`src/rtl/phy_link_monitor.sv`:
```
// Periodically reads a PHY status register and publishes link, speed and duplex.
// Define PHY_AN_RESTART_EN to enable autonegotiation-restart writes to register 0.
module phy_link_monitor #(
    parameter int unsigned POLL_CYCLES    = 1000000,
    parameter logic [4:0]  SPEC_REG       = 5'd17,
    parameter int unsigned TIMEOUT_CYCLES = 4096
) (
    input  logic        i_clk,
    input  logic        i_rst,
    output logic [4:0]  o_phy_addr,
    output logic [31:0] o_phy_wr_data,
    output logic        o_phy_rdwn,
    output logic        o_phy_request,
    input  logic        i_phy_done,
    input  logic [31:0] i_phy_rd_data,
    input  logic        i_an_restart,
    output logic        o_link_up,
    output logic [1:0]  o_speed,
    output logic        o_full_duplex,
    output logic        o_status_chg,
    output logic        o_timeout_err
);

    localparam int POLL_W = $clog2(POLL_CYCLES);
    localparam int WAIT_W = $clog2(TIMEOUT_CYCLES);
    localparam logic [POLL_W-1:0] POLL_LAST = POLL_W'(POLL_CYCLES - 1);
    localparam logic [WAIT_W-1:0] WAIT_LAST = WAIT_W'(TIMEOUT_CYCLES - 1);

    localparam logic [2:0] IDLE    = 3'd0;
    localparam logic [2:0] RD_REQ  = 3'd1;
    localparam logic [2:0] RD_WAIT = 3'd2;
    localparam logic [2:0] DECODE  = 3'd3;
    localparam logic [2:0] WR_REQ  = 3'd4;
    localparam logic [2:0] WR_WAIT = 3'd5;

    logic [2:0]        state_reg;
    logic [POLL_W-1:0] poll_cnt_reg;
    logic [WAIT_W-1:0] wait_cnt_reg;
    logic [15:0]       rd_data_reg;
    logic [4:0]        addr_reg;
    logic [31:0]       wr_data_reg;
    logic              rdwn_reg;
    logic              request_reg;
    logic              link_up_reg;
    logic [1:0]        speed_reg;
    logic              duplex_reg;
    logic              status_chg_reg;
    logic              timeout_err_reg;

    logic              link_next;
    logic [1:0]        speed_next;
    logic              duplex_next;

`ifdef PHY_AN_RESTART_EN
    localparam logic [31:0] AN_RESTART_DATA = 32'h0000_1340;
    logic an_pending_reg;
    logic unused_inputs;
    assign unused_inputs = ^i_phy_rd_data[31:16];
`else
    logic unused_inputs;
    assign unused_inputs = ^{i_phy_rd_data[31:16], i_an_restart};
`endif

    // Speed code 11 is reserved and reported as link down; speed/duplex keep their last good values.
    always_comb begin
        link_next   = rd_data_reg[10] && (rd_data_reg[15:14] != 2'b11);
        speed_next  = link_next ? rd_data_reg[15:14] : speed_reg;
        duplex_next = link_next ? rd_data_reg[13] : duplex_reg;
    end

    always_ff @(posedge i_clk) begin
        if (i_rst) begin
            state_reg       <= IDLE;
            poll_cnt_reg    <= '0;
            wait_cnt_reg    <= '0;
            rd_data_reg     <= '0;
            addr_reg        <= '0;
            wr_data_reg     <= '0;
            rdwn_reg        <= 1'b0;
            request_reg     <= 1'b0;
            link_up_reg     <= 1'b0;
            speed_reg       <= 2'b00;
            duplex_reg      <= 1'b0;
            status_chg_reg  <= 1'b0;
            timeout_err_reg <= 1'b0;
`ifdef PHY_AN_RESTART_EN
            an_pending_reg  <= 1'b0;
`endif
        end else begin
            request_reg     <= 1'b0;
            status_chg_reg  <= 1'b0;
            timeout_err_reg <= 1'b0;
`ifdef PHY_AN_RESTART_EN
            if (i_an_restart) begin
                an_pending_reg <= 1'b1;
            end
`endif
            case (state_reg)
                IDLE: begin
`ifdef PHY_AN_RESTART_EN
                    if (an_pending_reg) begin
                        state_reg      <= WR_REQ;
                        request_reg    <= 1'b1;
                        rdwn_reg       <= 1'b0;
                        addr_reg       <= 5'd0;
                        wr_data_reg    <= AN_RESTART_DATA;
                        wait_cnt_reg   <= '0;
                        poll_cnt_reg   <= '0;
                        an_pending_reg <= i_an_restart;
                    end else
`endif
                    if (poll_cnt_reg == POLL_LAST) begin
                        state_reg    <= RD_REQ;
                        request_reg  <= 1'b1;
                        rdwn_reg     <= 1'b1;
                        addr_reg     <= SPEC_REG;
                        wr_data_reg  <= '0;
                        wait_cnt_reg <= '0;
                        poll_cnt_reg <= '0;
                    end else begin
                        poll_cnt_reg <= poll_cnt_reg + POLL_W'(1);
                    end
                end
                // The wait counter starts at the request cycle, so a timeout fires TIMEOUT_CYCLES after it.
                RD_REQ: begin
                    state_reg    <= RD_WAIT;
                    wait_cnt_reg <= wait_cnt_reg + WAIT_W'(1);
                end
                RD_WAIT: begin
                    if (i_phy_done) begin
                        rd_data_reg <= i_phy_rd_data[15:0];
                        state_reg   <= DECODE;
                    end else if (wait_cnt_reg == WAIT_LAST) begin
                        timeout_err_reg <= 1'b1;
                        link_up_reg     <= 1'b0;
                        status_chg_reg  <= link_up_reg;
                        poll_cnt_reg    <= '0;
                        state_reg       <= IDLE;
                    end else begin
                        wait_cnt_reg <= wait_cnt_reg + WAIT_W'(1);
                    end
                end
                DECODE: begin
                    link_up_reg    <= link_next;
                    speed_reg      <= speed_next;
                    duplex_reg     <= duplex_next;
                    status_chg_reg <= (link_next != link_up_reg) || (speed_next != speed_reg)
                                      || (duplex_next != duplex_reg);
                    poll_cnt_reg   <= '0;
                    state_reg      <= IDLE;
                end
`ifdef PHY_AN_RESTART_EN
                WR_REQ: begin
                    state_reg    <= WR_WAIT;
                    wait_cnt_reg <= wait_cnt_reg + WAIT_W'(1);
                end
                WR_WAIT: begin
                    if (i_phy_done) begin
                        poll_cnt_reg <= '0;
                        state_reg    <= IDLE;
                    end else if (wait_cnt_reg == WAIT_LAST) begin
                        timeout_err_reg <= 1'b1;
                        poll_cnt_reg    <= '0;
                        state_reg       <= IDLE;
                    end else begin
                        wait_cnt_reg <= wait_cnt_reg + WAIT_W'(1);
                    end
                end
`else
                WR_REQ:  state_reg <= IDLE;
                WR_WAIT: state_reg <= IDLE;
`endif
                default: state_reg <= IDLE;
            endcase
        end
    end

    assign o_phy_addr    = addr_reg;
    assign o_phy_wr_data = wr_data_reg;
    assign o_phy_rdwn    = rdwn_reg;
    assign o_phy_request = request_reg;
    assign o_link_up     = link_up_reg;
    assign o_speed       = speed_reg;
    assign o_full_duplex = duplex_reg;
    assign o_status_chg  = status_chg_reg;
    assign o_timeout_err = timeout_err_reg;

endmodule

```
`config.mk`:
```
export PLATFORM = asap7
export DESIGN_NAME = phy_link_monitor
export DESIGN_NICKNAME = d
export VERILOG_FILES = /design/src/rtl/phy_link_monitor.sv
export SDC_FILE = /design/constraint.sdc
export NUM_CORES = 1
export LEC_CHECK = 0
export ABC_AREA = 1
export BUFFER_PORTS_ARGS = -buffer_cell BUFx2_ASAP7_75t_R
export CAP_MARGIN = 15
export CORE_ASPECT_RATIO = 2
export CORE_MARGIN = 0.5
export CORE_UTILIZATION = 35
export CORNER = TC
export CTS_CLUSTER_DIAMETER = 8
export DETAILED_ROUTE_END_ITERATION = 10
export SYNTH_ARGS = -nofsm -noshare
export SYNTH_HDL_FRONTEND = slang
export SYNTH_SLANG_ARGS = --single-unit
```
`constraint.sdc`:
```
# times in ps, capacitances in fF
create_clock -name i_clk -period 320 [get_ports i_clk]
set_input_delay 0 -clock i_clk [delete_from_list [all_inputs] [get_ports i_clk]]
set_output_delay 0 -clock i_clk [all_outputs]
set_load 1 [all_outputs]
```
* After elaboration in Yosys (flattened, before gate mapping)
Index checks and enable logic that the tools add are counted.
** Storage, ports and cells
- Register bits :: 60
- Latch bits :: 0
- Memory bits (writable) :: 0
- ROM bits :: 0
- Output and inout port bits :: 45
- Logic and storage cells :: 67
- Memories kept :: 0
** Cells by class
- Add/sub/neg operators :: 2
- Multiply operators :: 0
- Div/mod/pow operators :: 0
- $lt $le $gt $ge :: 0
- Eq/ne operators :: 14
- Shift-type cells :: 0
- Muxes and demuxes :: 22
- Bitwise gates (word level) :: 2
- Reductions and logical operators :: 15
** Operators by type and width (count)
- 20-bit 2-to-1 mux :: 3
- 20-bit case mux with 3 select lines :: 1
- 12-bit 2-to-1 mux :: 3
- 12-bit case mux with 3 select lines :: 1
- 20-bit by 1-bit adder with 20-bit output (second input constant) :: 1
- 20-bit == test (second input constant) :: 1
- 12-bit by 1-bit adder with 12-bit output (second input constant) :: 1
- 12-bit == test (second input constant) :: 1
- 2-bit inequality test (second input constant) :: 5
- 3-bit 2-to-1 mux :: 3
- 3-bit case mux with 3 select lines :: 1
- 1-bit 2-to-1 mux :: 7
- 3-bit by 2-bit == test with 1-bit output (second input constant) :: 2
- 2-bit AND reduction :: 3
- 3-bit AND reduction :: 2
- 3-bit nonzero test :: 2
- 1-bit case mux with 2 select lines :: 2
- 4-bit AND reduction :: 1
- 3-bit by 1-bit == test with 1-bit output (second input constant) :: 1
- 3-bit zero test :: 1
- 3-bit inequality test (second input constant) :: 1
- 3-bit OR reduction :: 1
- 1-bit logical OR :: 2
- 2-bit 2-to-1 mux :: 1
- 6 further kinds :: 8

* Depth between registers and ports, before layout
Gate-level depths: netlist of the first run.
- Depth in word-level cells :: 7
- Depth in mapped cells :: 10
- Gate-level depth less buffers :: 9

* Worst setup path after synthesis of the first run
OpenSTA, ideal clock, no wires.
- Path kind :: register -> register
- From :: register wait_cnt_reg[0]
- To :: register wait_cnt_reg[0]
- Setup time :: 21.6 ps
- Arrival time :: 273.0 ps
- Data required time :: 298.4 ps
- Path slack :: 25.4 ps
- Cell stages (with the launch flop) :: 10
- Path buffers :: 1
- Period minus slack after synthesis :: 294.6 ps
- Cells stage by stage :: DFFHQNx1 NOR2x2 NAND3x2 NOR2x2 NAND2x2 NAND2x1 NAND2x2 BUFx3 NAND3x1 AOI21x1
** On the way
- Word-level cells in the longest chain between the ends :: 4
** Ends and longest elaborated chain
- from (decl) :: line 38 : logic [WAIT_W-1:0] wait_cnt_reg;
- from (signal assigned) :: line 127 : wait_cnt_reg <= wait_cnt_reg + WAIT_W'(1);
- from (signal assigned) :: line 140 : wait_cnt_reg <= wait_cnt_reg + WAIT_W'(1);
- 12-bit by 1-bit adder with 12-bit output :: line 127, 140
- 12-bit 2-to-1 mux :: line 133 : end else if (wait_cnt_reg == WAIT_LAST) begin
- 12-bit 2-to-1 mux :: line 130 : if (i_phy_done) begin
- 12-bit case mux with 3 select lines :: line 98 : case (state_reg)
Parallel ways exist; a longest one is shown, timed or not. The select of a mux whose other input is x is not followed.
A chain may end at the register's enable or synchronous reset.

* Final worst setup path of the first run
- From :: register poll_cnt_reg[0]
- To :: register wait_cnt_reg[10]
** On the way
- Word-level cells in the longest chain between the ends :: 3
** Ends and longest elaborated chain
- from (decl) :: line 37 : logic [POLL_W-1:0] poll_cnt_reg;
- from (signal assigned) :: line 121 : poll_cnt_reg <= poll_cnt_reg + POLL_W'(1);
- 20-bit == test :: line 112 : if (poll_cnt_reg == POLL_LAST) begin
- 2-bit inequality test (no line)
- 4-bit AND reduction (no line)
No other way between the ends.

==> impl_results.md, run 1 <==
* Status: finished with violations
* Failing checks: negative hold slack
* HP Class: in2reg
* Slew Viols, Final at 0
* Cell Area, Synth at about 46 um2
* Crit start category: register
* Pin count of the biggest net entering global routing at 23
* Max frequency at 3.32 GHz
* Die ar. at around 160 um2
* Max Cap Viol at 0
* Root Buffer Master: BUFx4
* Sw frac at 0.237
* Asr flop ratio synth at 0
* CTS Buf Count at 5
* P&R area growth vs syn at 11.3%
* Leakage at ~44 nW
* Measured slew at the worst slew-check pin at roughly 120 ps
* Cell area power density at between 5000 and 6000 nW/um2
* NumNets Final at 468
* Placer Congestion at roughly 0.51
* Fin crit period at 301 ps
* Maximum vdd drop at about 1.3 mV
* Port Buffers at 16
* Grt ovf at 0
* Starting density of the core at 0.354
* Number of gates resized after CTS at 0
* Post-CTS Setup Inserts at 0
* Hold Fails Final Rpt at 1
* Cells after synthesis at 395
* Sequential fraction of the synthesis area at 0.289
* Worst-path clk slew at 26 ps
* Ports at about 80
* TritonCTS clock tree: done
* Crit Path Class: reg2reg
* Global-route wire length before repair at 1270 um
* HPWL after detailed placement at around 550 um
* CTS sink cnt at between 40 and 50
* Final WS setup at 19.0 ps
* Max Clock Skew at between 3 and 4 ps
* Top_reg_cell synth: DFFHQNx1
* CP required at ~370 ps
* Int Pwr at about 210 uW
* CP arrival at between 300 and 400 ps
* Fin Setup TNS at 0 ps
* Vias per cell at around 5.5
* RSZ-0062 raised after global routing: false
* Max_slew headroom at 0.621
* DR DRC count at 0
* Worst slack, placed at about 19 ps
* Antenna Nets Post-Route at 0
* Sequential power share at 0.617
* Combinational Power Share at 0.061
* Wirelength per Cell at ~1.4 um
* CTS max path bufs at 2
* Ant diodes at 0
* Mean post-synth cell area at around 0.12 um2
* Vias in the first global route at roughly 2,800
* Core box area at ~130 um2
* Chip height at between 15 and 20 um
* Yosys warns at 1
* Fraction of layout cells with a size suffix above 1 at 0.222
* P_sw at around 66 uW
* Post-Route WL at 769 um
* Crit end category: register
* Post-synthesis cell type count at 31
* Clock share of power at 0.322
* Synth Register Bits at 46
* Gr usage total at 0.0618
* Vias at just over 3,000
* Max reg flops at 20
* Final hold slack at -0.0510 ps
* CTS Hold Bufs at 17
* Drt pass-1 iters at 3
* H-tree Lvls at 2
* DRC marker count from the first detailed-route iteration at 24
* Period utilization at 0.941
* Critical-path maximum fanout at 12
* Die W at between 9 and 10 um
* Worst skew pair latency at between 50 and 60 ps
* # setup viols final at 0
* Rows at 60
through the flow:
step / instance area (um2) / hold WS, ps / cells / utilization / power [mW]
after floorplan: 48.0 / 10.8 / 429 / - / 0.197
after global placement: 49.8 / 27.6 / 528 / 0.380 / 0.192
after detailed placement: 49.8 / 27.6 / 528 / 0.380 / 0.192
after CTS: 51.7 / 0.370 / 552 / 0.394 / 0.279
after global routing: 51.7 / 1.40 / 552 / 0.394 / 0.284
final: 51.7 / -0.0510 / 552 / 0.394 / 0.276
Yosys cell counts, types with 3 or more instances:
master / n / share of area
AO21x1: 17 / 0.032
BUFx3: 3 / 0.0056
NOR3x1: 6 / 0.021
OA21x2: 18 / 0.040
NOR2x1: 34 / 0.064
AOI21x1: 37 / 0.093
OAI21x1: 24 / 0.060
NOR2x2: 3 / 0.0094
NAND2x1: 33 / 0.062
AND3x1: 12 / 0.023
AND2x2: 8 / 0.015
NAND3x1: 22 / 0.076
OR3x1: 8 / 0.015
DFFHQNx1: 46 / 0.29
BUFx6f: 4 / 0.013
BUFx2: 41 / 0.064
INVx1: 58 / 0.055
per-layer routing:
metal	up-vias	track usage	wire length, um
M7	-	0	0
M6	0	0	0
M5	0	0.0202	24
M4	38	0.0180	38
M3	107	0.122	383
M2	1603	0.142	323
M1	1270	-	-
kinds of logic (layout without fill, tap and decap cells):
family | after synthesis | after routing | synth area share
xor gates and xnor gates | 4 | 4 | 0.0138
other | 1 | 35 | 0.000941
buffers and inverters | 109 | 112 | 0.142
AOI/OAI and AO/OA | 102 | 102 | 0.244
DFF | 46 | 46 | 0.289
and+or+nand+nor | 133 | 133 | 0.311
final cells by class:
class	count	area (um2)
Clock buffer	7	0.656
Sequential cell	46	13.4
Timing Repair Buffer	44	3.43
Fill cell	661	79.5
Multi-Input combinational cell	239	26.4
Tie cell	35	1.53
Tap cell	120	3.50
Inverter	61	2.76
critical path, cell delays in order (launching register included):
cell      delay (ps)
DFFHQNx1          69
NOR2x1            35
NAND3x2           22
BUFx3             29
NOR3x1            25
NAND2x1           19
AOI21x1           11
BUFx3             38
NAND3x1           31
AOI21x1           12
power by group through the flow:
stage               combinational (mW)  clock [mW]  sequential [mW]
finish                          0.0169      0.0888            0.171
global placement                0.0143           0            0.178
detailed placement              0.0143           0            0.178
CTS                             0.0168      0.0918            0.171
global route                    0.0180      0.0959            0.171
floorplan                       0.0193           0            0.178
cell usage in the layout (no fill, tap or decap):
cell and instances:
INVx1 58, DFFHQNx1 46, AOI21x1 37, TIELOx1 35
BUFx2 35, NOR2x1 34, NAND2x1 33, OAI21x1 24
NAND3x1 22, OA21x2 18, AO21x1 17, AND3x1 12
BUFx3 10, AND2x2 8, OR3x1 8, NOR3x1 6
BUFx4 5, NOR2x2 3, OA22x2 2, XNOR2x2 2
NAND3x2 2, INVx2 2, NAND2x2 2, AOI211x1 2
XOR2x2 2, AO22x1 1, OR2x2 1, INVx5 1
AND2x4 1, OA211x2 1, AND4x1 1, BUFx6f 1
worst paths after layout:
| check | startpoint | end | slack, ps | cells after the start |
|---|---|---|---|---|
| worst min-delay path | i_phy_done | state_reg[0] | -0.05 | 5 |
| worst max register to register | poll_cnt_reg[0] | wait_cnt_reg[10] | 19 | 9 |
| worst max-delay path | poll_cnt_reg[0] | wait_cnt_reg[10] | 19 | 9 |
| worst min register to register | poll_cnt_reg[5] | poll_cnt_reg[5] | 57 | 1 |
Note: power is estimated with default switching activity, not from simulation.
==> run 2: changes to the inputs <==
--- a/config.mk
+++ b/config.mk
@@ -12,7 +12,6 @@
 export CORE_MARGIN = 0.5
 export CORE_UTILIZATION = 35
 export CORNER = TC
-export CTS_CLUSTER_DIAMETER = 8
 export DETAILED_ROUTE_END_ITERATION = 10
 export SYNTH_ARGS = -nofsm -noshare
 export SYNTH_HDL_FRONTEND = slang
==> constraint.sdc (replaced) <==
# times in ps, capacitances in fF
create_clock -name i_clk -period 271 [get_ports i_clk]
set_input_delay 0 -clock i_clk [delete_from_list [all_inputs] [get_ports i_clk]]
set_output_delay 0 -clock i_clk [all_outputs]
set_load 1 [all_outputs]
==> impl_results.md, run 2 (synthesized netlist as in run 1, its figures left out) <==
* Status: finished clean
* H-tree Lvls at 2 (unchanged)
* Period utilization at 0.974 (+0.0333)
* Crit start category: register
* Die ar. at 158 um2 (unchanged)
* RSZ-0062 raised after global routing: true
* Crit. path cell count at 9 (unchanged)
* Max Cap Viol at 0 (unchanged)
* CTS max path bufs at 2 (unchanged)
* # setup viols final at 0 (unchanged)
* Crit path cell chain: NOR2x2 -> NAND3x2 -> BUFx6f -> NOR3x2 -> NAND2x1 -> AOI21x1 -> BUFx6f -> NAND3x1 -> AOI21x1
* Clock share of power at 0.319 (-0.003)
* DRC marker count from the first detailed-route iteration at 28 (+17%)
* Ports at 81 (unchanged)
* Fraction of layout cells with a size suffix above 1 at 0.306 (+0.0835)
* CTS Buf Count at 5 (unchanged)
* Max reg flops at 20 (unchanged)
* Gr usage total at 0.0641 (+0.00230)
* Fin Setup TNS at 0 ps (unchanged)
* CP peak stage delay at 69 ps (about the same)
* Worst skew pair latency at 59 ps (about the same)
* Wirelength per Cell at 1.42 um (+2.1%)
* WHS Path Cells at 5 (unchanged)
* NumNets Final at 507 (+8.3%)
* CP startpoint: poll_cnt_reg[1]
* Starting density of the core at 0.354 (unchanged)
* Wl on M2 at 352 um (+9.0%)
* Max_slew headroom at 0.598 (-0.0223)
* Hold Fails Final Rpt at 0 (-1)
* Vias in the first global route at 2,937 (+3.5%)
* Crit Path Class: reg2reg
* Measured slew at the worst slew-check pin at 129 ps (+7.13 ps)
* Int Pwr at 249 uW (+18%)
* Final hold slack at 2.66 ps (+2.71 ps)
* Antenna Nets Post-Route at 0 (unchanged)
* DR WL M4 at 42 um (+11%)
* P_sw at 77.1 uW (+18%)
* Chip height at 17.3 um (unchanged)
* Rows at 60 (unchanged)
* Ant diodes at 0 (unchanged)
* Global-route wire length before repair at 1320 um (+3.7%)
* Commonest non-fill, non-tap cell in the layout: INVx1
* Grt ovf at 0 (unchanged)
* Combinational Power Share at 0.064 (+0.003)
* Worst-path clk slew at 25 ps (about the same)
* HPWL after detailed placement at 588 um (+6.1%)
* Slowest stage cell on the critical path: DFFHQNx1
* Crit end category: register
* Placer Congestion at 0.507 (-0.26%)
* Placed inst area at 52.2 um2 (+4.8%)
* HP Class: in2reg
* Drt pass-1 iters at 2 (-1)
* WHS Endpoint: state_reg[0]
* TritonCTS clock tree: done
* RR Startpoint: poll_cnt_reg[1]
* WP buf/inv at 2 (unchanged)
* Worst path top cell family by delay: simple AND/OR/NAND/NOR gates
* HP Start: i_phy_done
* Maximum vdd drop at 1.99 mV (+49%)
* Root Buffer Master: BUFx4
* R2R setup slack at 7 ps (-12 ps)
* Max Clock Skew at 4.73 ps (+1.32 ps)
* Vias at 3,211 (+6.4%)
* Commonest cells after routing, fill and taps aside: INVx1, DFFHQNx1, BUFx3, AOI21x1, TIELOx1
* DR DRC count at 0 (unchanged)
* R2R depth at 9 (unchanged)
* Critical-path maximum fanout at 6 (-6)
* CTS sink cnt at 46 (unchanged)
* Cell area power density at 5820 nW/um2 (+8.8%)
* Pin count of the biggest net entering global routing at 21 (-8.7%)
* Core box area at 131 um2 (unchanged)
* Max frequency at 3.79 GHz (+14%)
* Die W at 9.15 um (unchanged)
* P&R area growth vs syn at 20.8%
* Fin area at 56.1 um2 (+8.6%)
* M3 WL at 423 um (+10%)
* R2R Path End: wait_cnt_reg[7]
* CP required at 323 ps (-50 ps)
* Slew Viols, Final at 0 (unchanged)
* Sw frac at 0.236 (-0.00135)
* Vias per cell at 5.43 (-0.63%)
* CP arrival at 316 ps (-38 ps)
* Post-Route WL at 841 um (+9.4%)
* Leakage at 53.9 nW (+22%)
* Sequential power share at 0.617 (about the same)
* Port Buffers at 16 (unchanged)
* Fin crit period at 264 ps (-37.1 ps)
[run 2: changes by cell type in the layout (fill, tap and decap cells not counted), sizes merged]
cell,previous run,this run
OAI21,24,25
BUF,51,89
[run 2: cell type report]
class	instances	area (um2)
clock buffers	7	0.656
fillers	691	75.1
inverters	61	2.83
tie cells	35	1.53
well taps	120	3.50
repair buffers	82	7.12
multi-input cells	240	27.1
flip-flops and latches	46	13.4
[run 2: worst max path at each step]
stage,endpoint,slack [ps]
finish,wait_cnt_reg[7],7
floorplan,wait_cnt_reg[5],-17
global route,wait_cnt_reg[9],-6
CTS,wait_cnt_reg[10],2
detailed placement,wait_cnt_reg[0],-2
global placement,poll_cnt_reg[3],2
[run 2: what timing repair did]
action | CTS | global route
hold buffers | 16 | 0
pin swaps | 0 | 17
resized for setup | 2 | 11
endpoints found under the setup margin | 13 | 19
hold endpoints to repair | 11 | 0
setup buffers | 1 | 12
gates cloned | 0 | 3
[run 2: worst register-to-register path: stages (launching register included)]
cell      delay, ps
DFFHQNx1         69
NOR2x2           21
NAND3x2          27
BUFx6f           27
NOR3x2           16
NAND2x1          17
AOI21x1          19
BUFx6f           28
NAND3x1          22
AOI21x1          13
[run 2: metrics by stage]
| step | total power, mW | utilization | setup WS, ps | std cells |
|---|---|---|---|---|
| 4_1_cts | 0.329 | 0.413 | 1.73 | 576 |
| 5_1_grt | 0.337 | 0.428 | -6.05 | 591 |
| 2_1_floorplan | 0.233 | - | -16.9 | 429 |
| 3_5_place_dp | 0.228 | 0.398 | -1.74 | 552 |
| 6_report | 0.327 | 0.428 | 7.08 | 591 |
| 3_3_place_gp | 0.228 | 0.398 | 1.64 | 552 |
[run 2: per-layer routing]
metal / vias up / track usage / part of all wire
M7: - / 0 / 0
M6: 0 / 0 / 0
M5: 0 / 0.0184 / 0.027
M4: 43 / 0.0155 / 0.050
M3: 115 / 0.127 / 0.50
M2: 1706 / 0.151 / 0.42
M1: 1347 / - / -
[run 2: power groups by stage]
| stage | combinational [mW] | clock (mW) | sequential (mW) |
|---|---|---|---|
| after floorplan | 0.0228 | 0 | 0.210 |
| after global placement | 0.0180 | 0 | 0.210 |
| after detailed placement | 0.0180 | 0 | 0.210 |
| after CTS | 0.0210 | 0.107 | 0.201 |
| after global routing | 0.0225 | 0.113 | 0.201 |
| final | 0.0210 | 0.104 | 0.201 |
==> run 3: changes to the inputs <==
--- a/config.mk
+++ b/config.mk
@@ -9,10 +9,11 @@
 export BUFFER_PORTS_ARGS = -buffer_cell BUFx2_ASAP7_75t_R
 export CAP_MARGIN = 15
 export CORE_ASPECT_RATIO = 2
-export CORE_MARGIN = 0.5
+export CORE_MARGIN = 1.5
 export CORE_UTILIZATION = 35
 export CORNER = TC
 export DETAILED_ROUTE_END_ITERATION = 10
+export REMOVE_ABC_BUFFERS = 1
 export SYNTH_ARGS = -nofsm -noshare
 export SYNTH_HDL_FRONTEND = slang
 export SYNTH_SLANG_ARGS = --single-unit
==> impl_results.md, run 3 (synthesized netlist as in run 1, its figures left out) <==
* RSZ-0062 raised after global routing: true
* Die W at 11.1 um (+22%)
* CTS Buf Count at 5 (unchanged)
* Worst-path clk slew at 27 ps (+2 ps)
* Ports at 81 (unchanged)
* Cell area power density at 5860 nW/um2 (+0.71%)
* Max Clock Skew at 4.46 ps (-0.269 ps)
* Int Pwr at 251 uW (+0.71%)
* Vias per cell at 5.47 (+0.62%)
* DRC marker count from the first detailed-route iteration at 32 (+14%)
* Clock share of power at 0.323 (+0.004)
* Pwr Total at 331 uW (+1.3%)
* Status: finished clean
* Placed cells at 570 (+3.3%)
* Commonest cells after routing, fill and taps aside: INVx1, BUFx3, DFFHQNx1, AOI21x1, TIELOx1
* Global-route wire length before repair at 1550 um (+17%)
* Rows at 59 (-1.7%)
* Fin crit period at 265 ps (+1.26 ps)
* Grt ovf at 0 (unchanged)
* Root Buffer Master: BUFx4
* Fin Setup TNS at 0 ps (unchanged)
* Worst skew pair latency at 58 ps (about the same)
* HP Class: in2reg
* Chip height at 19.3 um (+12%)
* Final hold slack at 1.58 ps (-1.08 ps)
* Maximum vdd drop at 2.49 mV (+25%)
* Combinational Power Share at 0.068 (+0.004)
* Max frequency at 3.77 GHz (-0.47%)
* Gr usage total at 0.0562 (-0.00792)
* Wirelength per Cell at 1.62 um (+14%)
* Antenna Nets Post-Route at 0 (unchanged)
* CTS max path bufs at 2 (unchanged)
* Slew Viols, Final at 0 (unchanged)
* Core box area at 129 um2 (-1.7%)
* Starting density of the core at 0.360 (+0.00600)
* Crit Path Class: reg2reg
* FF+latch area at 13.4 um2 (unchanged)
* P_sw at 79.6 uW (+3.3%)
* Final std cells w/o fill at 600 (+1.5%)
* Crit start category: register
* HPWL after detailed placement at 787 um (+34%)
* Port Buffers at 16 (unchanged)
* Fillers at 703 (+1.7%)
* Pin count of the biggest net entering global routing at 21 (unchanged)
* Drt pass-1 iters at 2 (unchanged)
* Critical-path maximum fanout at 12 (+6)
* CP arrival at 309 ps (-7 ps)
* CTS sink cnt at 46 (unchanged)
* Leakage at 55.4 nW (+2.8%)
* Placer Congestion at 0.528 (+4.2%)
* DR DRC count at 0 (unchanged)
* Sequential power share at 0.608 (-0.009)
* Max reg flops at 20 (unchanged)
* Commonest non-fill, non-tap cell in the layout: INVx1
* Multi-input gate area at 26.6 um2 (-1.9%)
* Measured slew at the worst slew-check pin at 121 ps (-7.06 ps)
* Post-Route WL at 973 um (+16%)
* TritonCTS clock tree: done
* NumNets Final at 518 (+2.2%)
* Max_slew headroom at 0.620 (+0.0221)
* Fraction of layout cells with a size suffix above 1 at 0.305 (-0.000753)
* Period utilization at 0.979 (+0.00464)
* CP required at 315 ps (-8 ps)
* Vias at 3,280 (+2.1%)
* Ant diodes at 0 (unchanged)
* H-tree Lvls at 2 (unchanged)
* Max Cap Viol at 0 (unchanged)
* # setup viols final at 0 (unchanged)
* Crit end category: register
* Sw frac at 0.241 (+0.00453)
* Hold Fails Final Rpt at 0 (unchanged)
* P&R area growth vs syn at 21.6%
* Vias in the first global route at 3,367 (+15%)
* Die ar. at 215 um2 (+36%)
* R2R setup slack at 6 ps (about the same)
-- run 3: changes by cell type in the layout (fill, tap and decap cells not counted), moves of 2 or more --
cell and change:
BUFx2 -2, BUFx3 +13, INVx1 +3, INVx2 -3
NAND3x1 +2, NAND3x2 -2
-- run 3: layout make-up --
type,count,share of cell area
multi-input combinational,240,0.471
sequential,46,0.237
timing repair buffer,93,0.142
tap,118,0.0609
inverter,61,0.0493
tie,35,0.0271
clock buffer,6,0.0111
clock inverter,1,0.00129
-- run 3: final timing paths --
path / startpoint / endpoint / cells after the start
min reg2reg: poll_cnt_reg[5] / poll_cnt_reg[5] / 1
max: state_reg[1] / wait_cnt_reg[3] / 8
max reg2reg: state_reg[1] / wait_cnt_reg[3] / 8
min: i_phy_done / state_reg[0] / 5
-- run 3: layer usage --
layer | routed length, um | track usage
M7 | 0 | 0
M6 | 0 | 0
M5 | 32 | 0.0189
M4 | 39 | 0.0126
M3 | 587 | 0.145
M2 | 312 | 0.0897
-- run 3: worst max-delay path: stages (launching register included) --
cell and delay (ps):
DFFHQNx1 72, INVx2 22, BUFx3 26, AND3x1 29
INVx1 21, NAND2x1 21, BUFx6f 28, OAI21x1 14
AOI21x1 13
-- run 3: through the flow --
stage	util	worst slack (ps)	area, um2
floorplan	-	-53.6	44.1
global placement	0.417	-0.230	53.8
detailed placement	0.417	-1.21	53.8
CTS	0.432	2.60	55.7
global route	0.438	-3.09	56.5
finish	0.438	5.82	56.5
-- run 3: power by group through the flow --
stage / Sequential (mW) / Clock [mW] / Combinational [mW]
after global routing: 0.201 / 0.116 / 0.0244
final: 0.201 / 0.107 / 0.0226
after detailed placement: 0.210 / 0 / 0.0184
after floorplan: 0.210 / 0 / 0.0111
after CTS: 0.201 / 0.111 / 0.0214
after global placement: 0.210 / 0 / 0.0183
-- run 3: what timing repair did --
item                                   CTS  global route
setup buffers                            0             6
setup endpoints to repair                0            21
hold buffers                            16             0
resized for setup                        0             4
endpoints found under the hold margin   11             0
